## src/rtl/hls_deadlock_reporter.sv

```systemverilog
// Purpose : confirms a sustained HLS deadlock-monitor block and emits one timestamped snapshot record per episode.
// Latency : record valid and sticky flag are visible the cycle after the THRESHOLD-th consecutive blocked cycle.
// Backpressure: the record is held stable with report_valid high until report_ready; no re-report until block drops.
//
// Ports:
//   clock, reset           single rising-edge clock, synchronous active-high reset
//   monitor_block          registered block flag from the deadlock monitor
//   axis_block_sigs        raw per-channel block flags, captured at confirmation
//   clear                  single-cycle pulse clearing deadlock_flag only
//   report_valid/ready     valid-ready stream carrying report_data = {timestamp, snapshot}
//   deadlock_flag          sticky deadlock indicator
//   report_count           saturating count of accepted reports
module hls_deadlock_reporter #(
    parameter int THRESHOLD = 1024,
    parameter int SIG_W     = 5
) (
    input  logic                clock,
    input  logic                reset,
    input  logic                monitor_block,
    input  logic [SIG_W-1:0]    axis_block_sigs,
    input  logic                clear,
    input  logic                report_ready,
    output logic                report_valid,
    output logic [32+SIG_W-1:0] report_data,
    output logic                deadlock_flag,
    output logic [7:0]          report_count
);

    typedef enum logic [1:0] {
        S_IDLE   = 2'd0,
        S_WATCH  = 2'd1,
        S_REPORT = 2'd2,
        S_HOLD   = 2'd3
    } state_t;

    // Last run-count value before confirmation: the cycle that entered WATCH
    // is counted as cycle 1, so cnt==THRESHOLD-1 marks the THRESHOLD-th cycle.
    localparam logic [15:0] CNT_LAST = 16'(THRESHOLD - 1);

    state_t             r_state;
    state_t             w_state_nxt;
    logic [15:0]        r_cnt;
    logic [15:0]        w_cnt_nxt;
    logic [31:0]        r_ts;
    logic [31:0]        r_cap_ts;
    logic [SIG_W-1:0]   r_cap_sig;
    logic               r_flag;
    logic [7:0]         r_count;
    logic               w_confirm;
    logic               w_accept;

    // report_valid comes straight from the state register, so it never
    // depends combinationally on report_ready.
    assign report_valid  = (r_state == S_REPORT);
    assign report_data   = {r_cap_ts, r_cap_sig};
    assign deadlock_flag = r_flag;
    assign report_count  = r_count;
    assign w_accept      = report_valid & report_ready;

    // Next-state and run-counter logic.
    always_comb begin
        w_state_nxt = r_state;
        w_cnt_nxt   = r_cnt;
        w_confirm   = 1'b0;
        unique case (r_state)
            S_IDLE: begin
                w_cnt_nxt = 16'd0;
                if (monitor_block) begin
                    w_state_nxt = S_WATCH;
                    w_cnt_nxt   = 16'd1;
                end
            end
            S_WATCH: begin
                if (!monitor_block) begin
                    w_state_nxt = S_IDLE;
                    w_cnt_nxt   = 16'd0;
                end else if (r_cnt == CNT_LAST) begin
                    w_state_nxt = S_REPORT;
                    w_confirm   = 1'b1;
                end else begin
                    w_cnt_nxt = r_cnt + 16'd1;
                end
            end
            S_REPORT: begin
                // monitor_block is deliberately ignored until the record is taken.
                if (report_ready) begin
                    w_state_nxt = S_HOLD;
                end
            end
            S_HOLD: begin
                // Stay parked while block persists so one episode yields one report.
                if (!monitor_block) begin
                    w_state_nxt = S_IDLE;
                    w_cnt_nxt   = 16'd0;
                end
            end
            default: begin
                w_state_nxt = S_IDLE;
                w_cnt_nxt   = 16'd0;
            end
        endcase
    end

    // State register and run counter.
    always_ff @(posedge clock) begin
        if (reset) begin
            r_state <= S_IDLE;
            r_cnt   <= 16'd0;
        end else begin
            r_state <= w_state_nxt;
            r_cnt   <= w_cnt_nxt;
        end
    end

    // Free-running timestamp; natural 32-bit wrap.
    always_ff @(posedge clock) begin
        if (reset) begin
            r_ts <= 32'd0;
        end else begin
            r_ts <= r_ts + 32'd1;
        end
    end

    // Snapshot record: loaded only on confirmation, so it stays stable for the
    // whole REPORT stay and keeps its last value afterwards.
    always_ff @(posedge clock) begin
        if (reset) begin
            r_cap_ts  <= 32'd0;
            r_cap_sig <= '0;
        end else if (w_confirm) begin
            r_cap_ts  <= r_ts;
            r_cap_sig <= axis_block_sigs;
        end
    end

    // Sticky flag: a confirmation in the same cycle as clear keeps the flag set.
    always_ff @(posedge clock) begin
        if (reset) begin
            r_flag <= 1'b0;
        end else if (w_confirm) begin
            r_flag <= 1'b1;
        end else if (clear) begin
            r_flag <= 1'b0;
        end
    end

    // Accepted-report counter, saturating at 255.
    always_ff @(posedge clock) begin
        if (reset) begin
            r_count <= 8'd0;
        end else if (w_accept && (r_count != 8'hFF)) begin
            r_count <= r_count + 8'd1;
        end
    end

endmodule

```

## config.mk

```make
export PLATFORM = asap7
export DESIGN_NAME = hls_deadlock_reporter
export DESIGN_NICKNAME = d
export VERILOG_FILES = /design/src/rtl/hls_deadlock_reporter.sv
export SDC_FILE = /design/constraint.sdc
export NUM_CORES = 1
export LEC_CHECK = 0
export ABC_AREA = 1
export ABC_CLOCK_PERIOD_IN_PS = 520
export BUFFER_PORTS_ARGS = -buffer_cell BUFx2_ASAP7_75t_R
export CAP_MARGIN = 10
export CORE_UTILIZATION = 65
export CORNER = BC
export CTS_CLUSTER_DIAMETER = 40
export DETAILED_ROUTE_END_ITERATION = 12
export GPL_ROUTABILITY_DRIVEN = 0
export PLACE_DENSITY = 0.95
export SETUP_SLACK_MARGIN = 30.0
export SLEW_MARGIN = 20
export SYNTH_ARGS = -nofsm -noshare
export SYNTH_HDL_FRONTEND = slang
export SYNTH_SLANG_ARGS = --single-unit
```

## constraint.sdc

```tcl
# times in ps, capacitances in fF
create_clock -name clock -period 520 [get_ports clock]
set_clock_uncertainty 15 [all_clocks]
set_input_delay 78 -clock clock [delete_from_list [all_inputs] [get_ports clock]]
set_output_delay 78 -clock clock [all_outputs]
set_load 2 [all_outputs]
```

# Word-level counts from Yosys, hierarchy flattened

Cells that the tools add are included.
Widths: inputs -> output; s select.

Register bits after elaboration: 96
Latch bits: 0
Bits in writable memories: 0
Bits in read-only memories: 0
Input port bits: 10
Memories: 0

$add $sub $neg: 3
Multiply operators: 0
Div/mod/pow operators: 0
Magnitude comparators: 0
Equal/unequal tests: 10
Shifts and indexed selects: 0
Mux-type cells: 16
Bitwise logic cells: 1
Reductions and logical operators: 6

Operators by type and width:

| cell                  | number |
|---|---|
| $mux 16               | 3 |
| $pmux 16 s3           | 1 |
| $add 32x1->32 const B | 1 |
| $add 16x1->16 const B | 1 |
| $eq 16x10->1 const B  | 1 |
| $mux 2                | 5 |
| $add 8x1->8 const B   | 1 |
| $ne 8x8->1 const B    | 1 |
| $pmux 2 s4            | 1 |
| $mux 1                | 6 |
| $ne 2x2->1 const B    | 3 |
| $ne 3x3->1 const B    | 2 |
| $eq 2x2->1 const B    | 2 |
| $reduce_and 4->1      | 1 |
| $reduce_and 3->1      | 1 |
| $reduce_bool 3->1     | 1 |
| $eq 2x1->1 const B    | 1 |
| $logic_not 2->1       | 1 |
| $reduce_bool 2->1     | 1 |
| $and 1x1->1           | 1 |
| $logic_and 1x1->1     | 1 |

# Logic depth before layout (Yosys ltp)

Gate-level depths: netlist (run 1).

Depth after elaboration: 5
Depth in mapped cells: 10

# Worst setup path before layout (run 1)

OpenSTA, ideal clock, no wires.

Path kind: input -> register
Start point: input port monitor_block
End point: register r_cap_ts[28]
Arrival: 197.2 ps
Required time: 489.6 ps
Setup slack: 292.4 ps
Stages on the path: 9
Buffers on the path: 3
Path through: AND3x1 > BUFx3 > NAND2x1 > NOR2x2 > NAND3x2 > BUFx6f > BUFx6f > OAI21x1 > NOR2x1

Cells in the longest elaborated chain, start to end: 2

RTL lines:

| what                   | line | text |
|---|---|---|
| start: declaration     | 19   | `input logic monitor_block,` |
| $mux 1                 | 74   | `if (!monitor_block) begin` |
| $mux 1                 | 65   | `unique case (r_state)` |
| end signal: assignment | 131  | `r_cap_ts <= r_ts;` |
| end: declaration       | 45   | `logic [31:0] r_cap_ts;` |

Every way passes these cells.
A chain may end at the register's enable or synchronous reset.

# Final worst setup path (run 1)

Start point: register r_state[0]
End point: register r_cap_ts[31]

Cells in the longest elaborated chain, start to end: 2

RTL lines:

| what                     | line | text |
|---|---|---|
| start: declaration       | 40   | `state_t r_state;` |
| start signal: assignment | 110  | `r_state <= w_state_nxt;` |
| $eq 2x1->1               | 65   |  |
| $mux 1                   | 65   |  |

Every way passes these cells.

==> impl_metrics.py, run 1 <==
metrics = {
    "run_status": {
        "status": "finished, final reports clean",
    },
    "floorplan": {
        "start_util_pct": 66.95,
        "fp-row-count": 40,
        "io_pins": 57,
        "die_y_um": 13.07,
        "core-area_um2": 119.0,
        "fp.dieW_um": 13.07,
        "dieArea_um2": 170.8,
    },
    "placed_design": {
        "place_inst": 783,
        "port_buffers": 56,
        "place_ws_ps": 202.6,
        "dpl.hpwl_um": 930.1,
    },
    "sta": {
        "worst_slack_ps": 194.7,
        "tightest_slew_ps": 153.0,
        "rsz0062_at_grt": "false",
        "clock.fmax_mhz": 3074,
        "layout_min_cycle_time_ps": 325.3,
        "whs_ps": 21.69,
        "hold_violations": 0,
        "slew_violations": 0,
        "setup_violations": 0,
        "fin_tns_setup_ps": 0,
        "finalCritPeriodShare_pct": 62.56,
        "relSlewSlack_pct": 52.19,
    },
    "yosys": {
        "synth_most_common_cell": "INVx1",
        "synth-async-reset-ratio_pct": 0,
        "post_synth_and_or_nand_nor_area_fraction_pct": 34.45,
        "synth_commonest_cells": "114 x INVx1, 112 x NOR2x1, 96 x DFFHQNx1",
        "synth_area_um2": 79.65,
        "synth-seq-area-share_pct": 35.15,
        "post_synth_xor_area_fraction_pct": 1.812,
        "syn_inst": 668,
        "ys_ff_latch": 96,
        "synth_comb_area_leader": "simple AND/OR/NAND/NOR gates",
        "syn_nets": 678,
        "synth_ff_type": "DFFHQNx1",
        "synth_area_leaders": "DFFHQNx1 35%, NOR2x1 12%, OAI21x1 11%",
        "post-synth-top-area-cell": "DFFHQNx1",
        "ys_types": 33,
        "synth_fa_ha_area_share_pct": 0,
        "yosysTopAreaCellShare_pct": 35.15,
        "synth_compound_area_share_pct": 18.91,
        "syn-mean-instance-area_um2": 0.1192,
        "yosysWarningCount": 1,
    },
    "layout": {
        "area_growth_pct": 8.072,
        "instances_no_fill": 799,
        "multiInputGateArea_um2": 43.94,
        "antenna-diode-count": 0,
        "seqCellArea_um2": 27.99,
        "nets": 724,
        "final_layout_size_suffix_gt1_share_pct": 21.70,
        "fillers": 578,
    },
    "critical_path": {
        "cp.required_ps": 545,
        "cp_max_fo": 69,
        "endpoint_kind": "flop",
        "rr_worst_depth": 8,
        "critPathArrivalTime_ps": 350,
        "cp-start-kind": "flop",
        "crit_type": "reg -> reg",
    },
    "route": {
        "drtIter0Drc": 108,
        "viasPerCell": 6.395,
        "dr.pass1.iters": 4,
        "route.detailed.drc": 0,
        "route.vias.total": 5110,
        "wl_per_cell_um": 1.537,
        "finalWirelength_um": 1228,
        "detail-route-antenna-nets": 0,
    },
    "clock_tree": {
        "cts_made_buffers": 9,
        "cts.sinks": 96,
        "clockBufferDepth": 2,
        "post_cts.repair.setup_buffers": 0,
        "cts_tree": "done",
        "hold_buffers": 0,
        "root_buffer": "BUFx4",
        "ctsHtreeMaxLevel": 3,
        "cts_resized": 0,
        "insertion_delay_ps": 50,
        "cts.clk_slew.worst_paths_ps": 23,
    },
    "power": {
        "leakagePower_nw": 50.53,
        "ir_drop_v": 0.003414,
        "power_mw": 0.5078,
        "p_per_area_nw_per_um2": 5899,
    },
    "min_path": {
        "hold_path_depth": 1,
        "min_path_type": "reg -> reg",
    },
    "global_routing": {
        "overflow": 0,
        "grt_max_degree": 70,
        "grt_pass1_vias": 5005,
        "grt.total_usage_pct": 9.383,
        "grt_pass1_wl_um": 2116,
    },
    "run": {
        "drv_cap": 0,
    },
}
[routing by layer]
layer	up-vias	share of wire [%]	GRT usage (%)	wire (um)
M7	-	0	0	0
M6	0	0	0	0
M5	0	2.7	2.951	33
M4	37	8.1	2.357	99
M3	227	51	19.69	625
M2	2700	38	20.61	469
M1	2146	-	-	-
[registers in the layout (all words and copies together) (netlist names)]
register,flops
r_cnt,16
r_ts,32
r_cap_ts,32
r_state,2
deadlock_flag,1
r_cap_sig,5
report_count,8
[through the flow]
stage	util [%]	cell area (um2)
final	72.35	86.08
after global routing	72.35	86.08
after CTS	72.35	86.08
after detailed placement	70.48	83.85
after global placement	70.48	83.85
after floorplan	-	79.65
[worst max-delay path, cell delays in order, from the launching register on]
cell and delay [ps]:
DFFHQNx1 52, INVx2 15, AND3x1 67, NAND2x1 20, NOR2x2 15, NAND3x2 8
BUFx6f 24, AND2x2 41, NOR2x1 8
[cell type report]
| cell class | instances | share of cell area (%) |
|---|---|---|
| multi-input cells | 432 | 51.05 |
| flip-flops and latches | 96 | 32.52 |
| inverters | 117 | 6.047 |
| repair buffers | 58 | 5.081 |
| well taps | 80 | 2.710 |
| clock buffers | 12 | 2.168 |
| clock inverters | 4 | 0.4234 |
[kinds of logic after synthesis]
family	count (synthesis)
AND/OR/NAND/NOR	290
buffers and inverters	140
AO/OA/AOI/OAI	133
flip-flops	96
XOR/XNOR	9
[layout by cell type (no fill, tap or decap), types with 5 or more instances in the layout]
cell type / netlist / final
AND3x1: 23 / 23
BUFx4: 0 / 9
NOR2x2: 5 / 5
AO21x1: 13 / 13
INVx1: 114 / 113
OA21x2: 7 / 7
BUFx2: 11 / 57
OAI21x1: 72 / 72
AOI21x1: 39 / 39
AND2x2: 50 / 50
XOR2x2: 9 / 9
NOR2x1: 112 / 112
DFFHQNx1: 96 / 96
NAND3x1: 12 / 12
NAND2x1: 73 / 73
[power breakdown]
| group | internal [mW] | total [mW] | leakage (nW) | switching, mW |
|---|---|---|---|---|
| registers | 0.277 | 0.279 | 15.8 | 0.00174 |
| logic | 0.00908 | 0.0260 | 32.8 | 0.0169 |
| clock network | 0.101 | 0.203 | 1.92 | 0.102 |
| total | 0.387 | 0.508 | 50.5 | 0.121 |
[path summary, 6_finish.rpt]
kind	from	end	slack (ps)
worst max register to register	r_state[0]$_SDFFE_PP0P_	r_cap_ts[31]$_SDFFE_PP0P_	195
worst min register to register	r_ts[29]$_SDFF_PP0_	r_ts[29]$_SDFF_PP0_	22
worst min-delay path	r_ts[29]$_SDFF_PP0_	r_ts[29]$_SDFF_PP0_	22
worst max-delay path	r_state[0]$_SDFFE_PP0P_	r_cap_ts[31]$_SDFFE_PP0P_	195
Power figures use the tool's default switching activity.
==> inputs of run 2 (changes only) <==
--- a/config.mk
+++ b/config.mk
@@ -5,16 +5,16 @@
 export SDC_FILE = /design/constraint.sdc
 export NUM_CORES = 1
 export LEC_CHECK = 0
-export ABC_AREA = 1
-export ABC_CLOCK_PERIOD_IN_PS = 520
+export ABC_AREA = 0
+export ABC_CLOCK_PERIOD_IN_PS = 290
 export BUFFER_PORTS_ARGS = -buffer_cell BUFx2_ASAP7_75t_R
 export CAP_MARGIN = 10
-export CORE_UTILIZATION = 65
+export CORE_UTILIZATION = 53
 export CORNER = BC
 export CTS_CLUSTER_DIAMETER = 40
 export DETAILED_ROUTE_END_ITERATION = 12
 export GPL_ROUTABILITY_DRIVEN = 0
-export PLACE_DENSITY = 0.95
+export PLACE_DENSITY = 0.89
 export SETUP_SLACK_MARGIN = 30.0
 export SLEW_MARGIN = 20
 export SYNTH_ARGS = -nofsm -noshare
==> constraint.sdc (replaced) <==
# times in ps, capacitances in fF
create_clock -name clock -period 290 [get_ports clock]
set_clock_uncertainty 15 [all_clocks]
set_input_delay 43.5 -clock clock [delete_from_list [all_inputs] [get_ports clock]]
set_output_delay 43.5 -clock clock [all_outputs]
set_load 2 [all_outputs]
==> impl_metrics.py, run 2 <==
metrics = {
    "sta": {
        "relSlewSlack_pct": 55.61,
        "tightest_slew_ps": 142.0,
        "hold_violations": 0,
        "whs_ps": 4.614,
        "slew_violations": 0,
        "finalCritPeriodShare_pct": 86.13,
        "setup_violations": 0,
        "rsz0062_at_grt": "false",
        "clock.fmax_mhz": 4004,
        "layout_min_cycle_time_ps": 249.8,
        "fin_tns_setup_ps": 0,
    },
    "yosys": {
        "syn_nets": 472,
        "synth_area_leaders": "DFFHQNx1 46%, OA211x2 8.6%, NAND2x1 7.4%",
        "post-synth-top-area-cell": "DFFHQNx1",
        "post_synth_and_or_nand_nor_area_fraction_pct": 26.31,
        "syn_inst": 462,
        "synth-async-reset-ratio_pct": 0,
        "yosysTopAreaCellShare_pct": 45.85,
        "synth_compound_area_share_pct": 18.31,
        "synth-seq-area-share_pct": 45.85,
        "synth_most_common_cell": "DFFHQNx1",
        "synth_commonest_cells": "96 x DFFHQNx1, 60 x INVx1, 52 x NAND2x1",
        "ys_ff_latch": 96,
        "ys_types": 27,
        "synth_ff_type": "DFFHQNx1",
        "yosysWarningCount": 1,
        "synth_fa_ha_area_share_pct": 0,
        "post_synth_xor_area_fraction_pct": 2.101,
        "synth_comb_area_leader": "simple AND/OR/NAND/NOR gates",
        "synth_area_um2": 61.06,
        "syn-mean-instance-area_um2": 0.1322,
    },
    "floorplan": {
        "io_pins": 57,
        "start_util_pct": 54.23,
        "dieArea_um2": 162.1,
        "fp.dieW_um": 12.73,
        "fp-row-count": 39,
        "core-area_um2": 112.6,
        "die_y_um": 12.73,
    },
    "critical_path": {
        "cp-start-kind": "flop",
        "critPathArrivalTime_ps": 276,
        "crit_slowest_cell": "DFFHQNx1",
        "cpPeakStageDelay_ps": 54,
        "regToRegEndpoint": "r_ts[31]$_SDFF_PP0_",
        "path_cells": "OR5x1, OR3x1, BUFx3, OR4x1, OAI21x1, AND3x1",
        "crit_type": "reg -> reg",
        "endpoint_kind": "flop",
        "rr_worst_depth": 6,
        "rr_startpoint": "r_ts[0]$_SDFF_PP0_",
        "timing.critical_path.buf_inv": 1,
        "cp_max_fo": 7,
        "r2r_slack_ps": 40,
        "cp.required_ps": 316,
        "cp_top_family": "simple AND/OR/NAND/NOR gates",
    },
    "route": {
        "dr.pass1.iters": 3,
        "route.detailed.drc": 0,
        "drtIter0Drc": 74,
        "detail-route-antenna-nets": 0,
        "finalWirelength_um": 980,
        "viasPerCell": 6.768,
        "route.vias.total": 4047,
        "wl_per_cell_um": 1.639,
    },
    "global_routing": {
        "overflow": 0,
        "grt.total_usage_pct": 7.476,
        "grt_pass1_wl_um": 1668,
        "grt_pass1_vias": 3910,
        "grt_max_degree": 78,
    },
    "layout": {
        "reg_top3": "r_cap_ts (32), r_ts (32), r_cnt (16)",
        "nets": 525,
        "antenna-diode-count": 0,
        "seqCellArea_um2": 27.99,
        "final_layout_size_suffix_gt1_share_pct": 32.50,
        "final_common_cell": "DFFHQNx1",
        "area_growth_pct": 13.54,
        "fin_area_um2": 69.33,
        "final_cell_mix": "96 x DFFHQNx1, 64 x BUFx2, 60 x INVx1",
        "multiInputGateArea_um2": 28.55,
        "fillers": 557,
    },
    "power": {
        "ir_drop_v": 0.006767,
        "leakagePower_nw": 45.32,
        "p_per_area_nw_per_um2": 12920,
    },
    "clock_tree": {
        "cts.clk_slew.worst_paths_ps": 24,
        "ctsHtreeMaxLevel": 3,
        "insertion_delay_ps": 49,
        "root_buffer": "BUFx4",
        "clockBufferDepth": 2,
        "post_cts.repair.setup_buffers": 0,
        "cts.sinks": 96,
        "cts_tree": "done",
        "cts_made_buffers": 9,
    },
    "placed_design": {
        "dpl.hpwl_um": 708.2,
        "port_buffers": 56,
        "placed_area_um2": 66.13,
    },
    "min_path": {
        "hold_path_depth": 3,
        "min_path_type": "in -> reg",
        "hold_start": "reset",
        "hold_end": "r_ts[25]$_SDFF_PP0_",
    },
    "run_status": {
        "status": "finished, final reports clean",
    },
    "run": {
        "drv_cap": 0,
    },
}
[run 2: cell types whose count changed in the layout (fill, tap and decap cells not counted), sizes merged, moves of 24 or more]
cell,before,now
INV,121,62
AND2,50,12
NOR2,117,8
OA211,1,45
AOI21,39,9
NAND2,76,52
OR3,0,28
OAI21,72,21
[run 2: final cells by class]
cell class | instances | share of cell area, %
Sequential cell | 96 | 40.38
Clock buffer | 12 | 2.692
Timing Repair Buffer | 68 | 7.508
Inverter | 60 | 3.785
Multi-Input combinational cell | 280 | 41.18
Clock inverter | 4 | 1.178
Tap cell | 78 | 3.281
[run 2: worst reg2reg max path: stages (launching register included)]
cell,delay (ps)
DFFHQNx1,54
OR5x1,40
OR3x1,36
BUFx3,25
OR4x1,40
OAI21x1,13
AND3x1,19
[run 2: worst max path at each step]
stage / start / endpoint / slack [ps] / cells past startpoint
2_1_floorplan: r_ts[0]$_SDFF_PP0_ / r_ts[26]$_SDFF_PP0_ / 48 / 6
3_3_place_gp: r_ts[0]$_SDFF_PP0_ / r_ts[31]$_SDFF_PP0_ / 45 / 6
3_5_place_dp: r_ts[0]$_SDFF_PP0_ / r_ts[31]$_SDFF_PP0_ / 40 / 6
4_1_cts: r_ts[0]$_SDFF_PP0_ / r_ts[31]$_SDFF_PP0_ / 41 / 6
5_1_grt: r_ts[0]$_SDFF_PP0_ / r_ts[31]$_SDFF_PP0_ / 36 / 6
6_report: r_ts[0]$_SDFF_PP0_ / r_ts[31]$_SDFF_PP0_ / 40 / 6
[run 2: cell families (layout without fill, tap and decap cells)]
group	after synthesis	after routing
simple gates	174	174
buf+inv	86	144
flops	96	96
compound gates	98	98
xor+xnor	8	8
[run 2: metrics by stage]
step / power [mW] / cells / setup slack (ps) / utilization (%)
final: 0.8956 / 598 / 40.22 / 61.58
after global placement: 0.5423 / 575 / 45.29 / 58.74
after global routing: 0.9138 / 598 / 36.18 / 61.58
after CTS: 0.8971 / 598 / 41.46 / 61.58
after detailed placement: 0.5427 / 575 / 39.54 / 58.74
after floorplan: 0.5390 / 462 / 47.84 / -
[run 2: power by group]
part	switching [mW]	internal (mW)	leakage, nW	total (mW)
sequential	0.00367	0.497	15.8	0.501
combinational	0.0127	0.0108	27.5	0.0236
clock	0.188	0.183	2.00	0.371
[run 2: timing repair]
action | 4_1_cts | 5_1_grt
gates resized for setup | 0 | 0
endpoints found under the hold margin | 9 | 0
hold buffers | 7 | 0
[run 2: metal layers]
layer | wire length [um] | GRT usage [%]
M7 | 0 | 0
M6 | 0 | 0
M5 | 18 | 1.513
M4 | 84 | 3.296
M3 | 499 | 15.55
M2 | 379 | 16.09
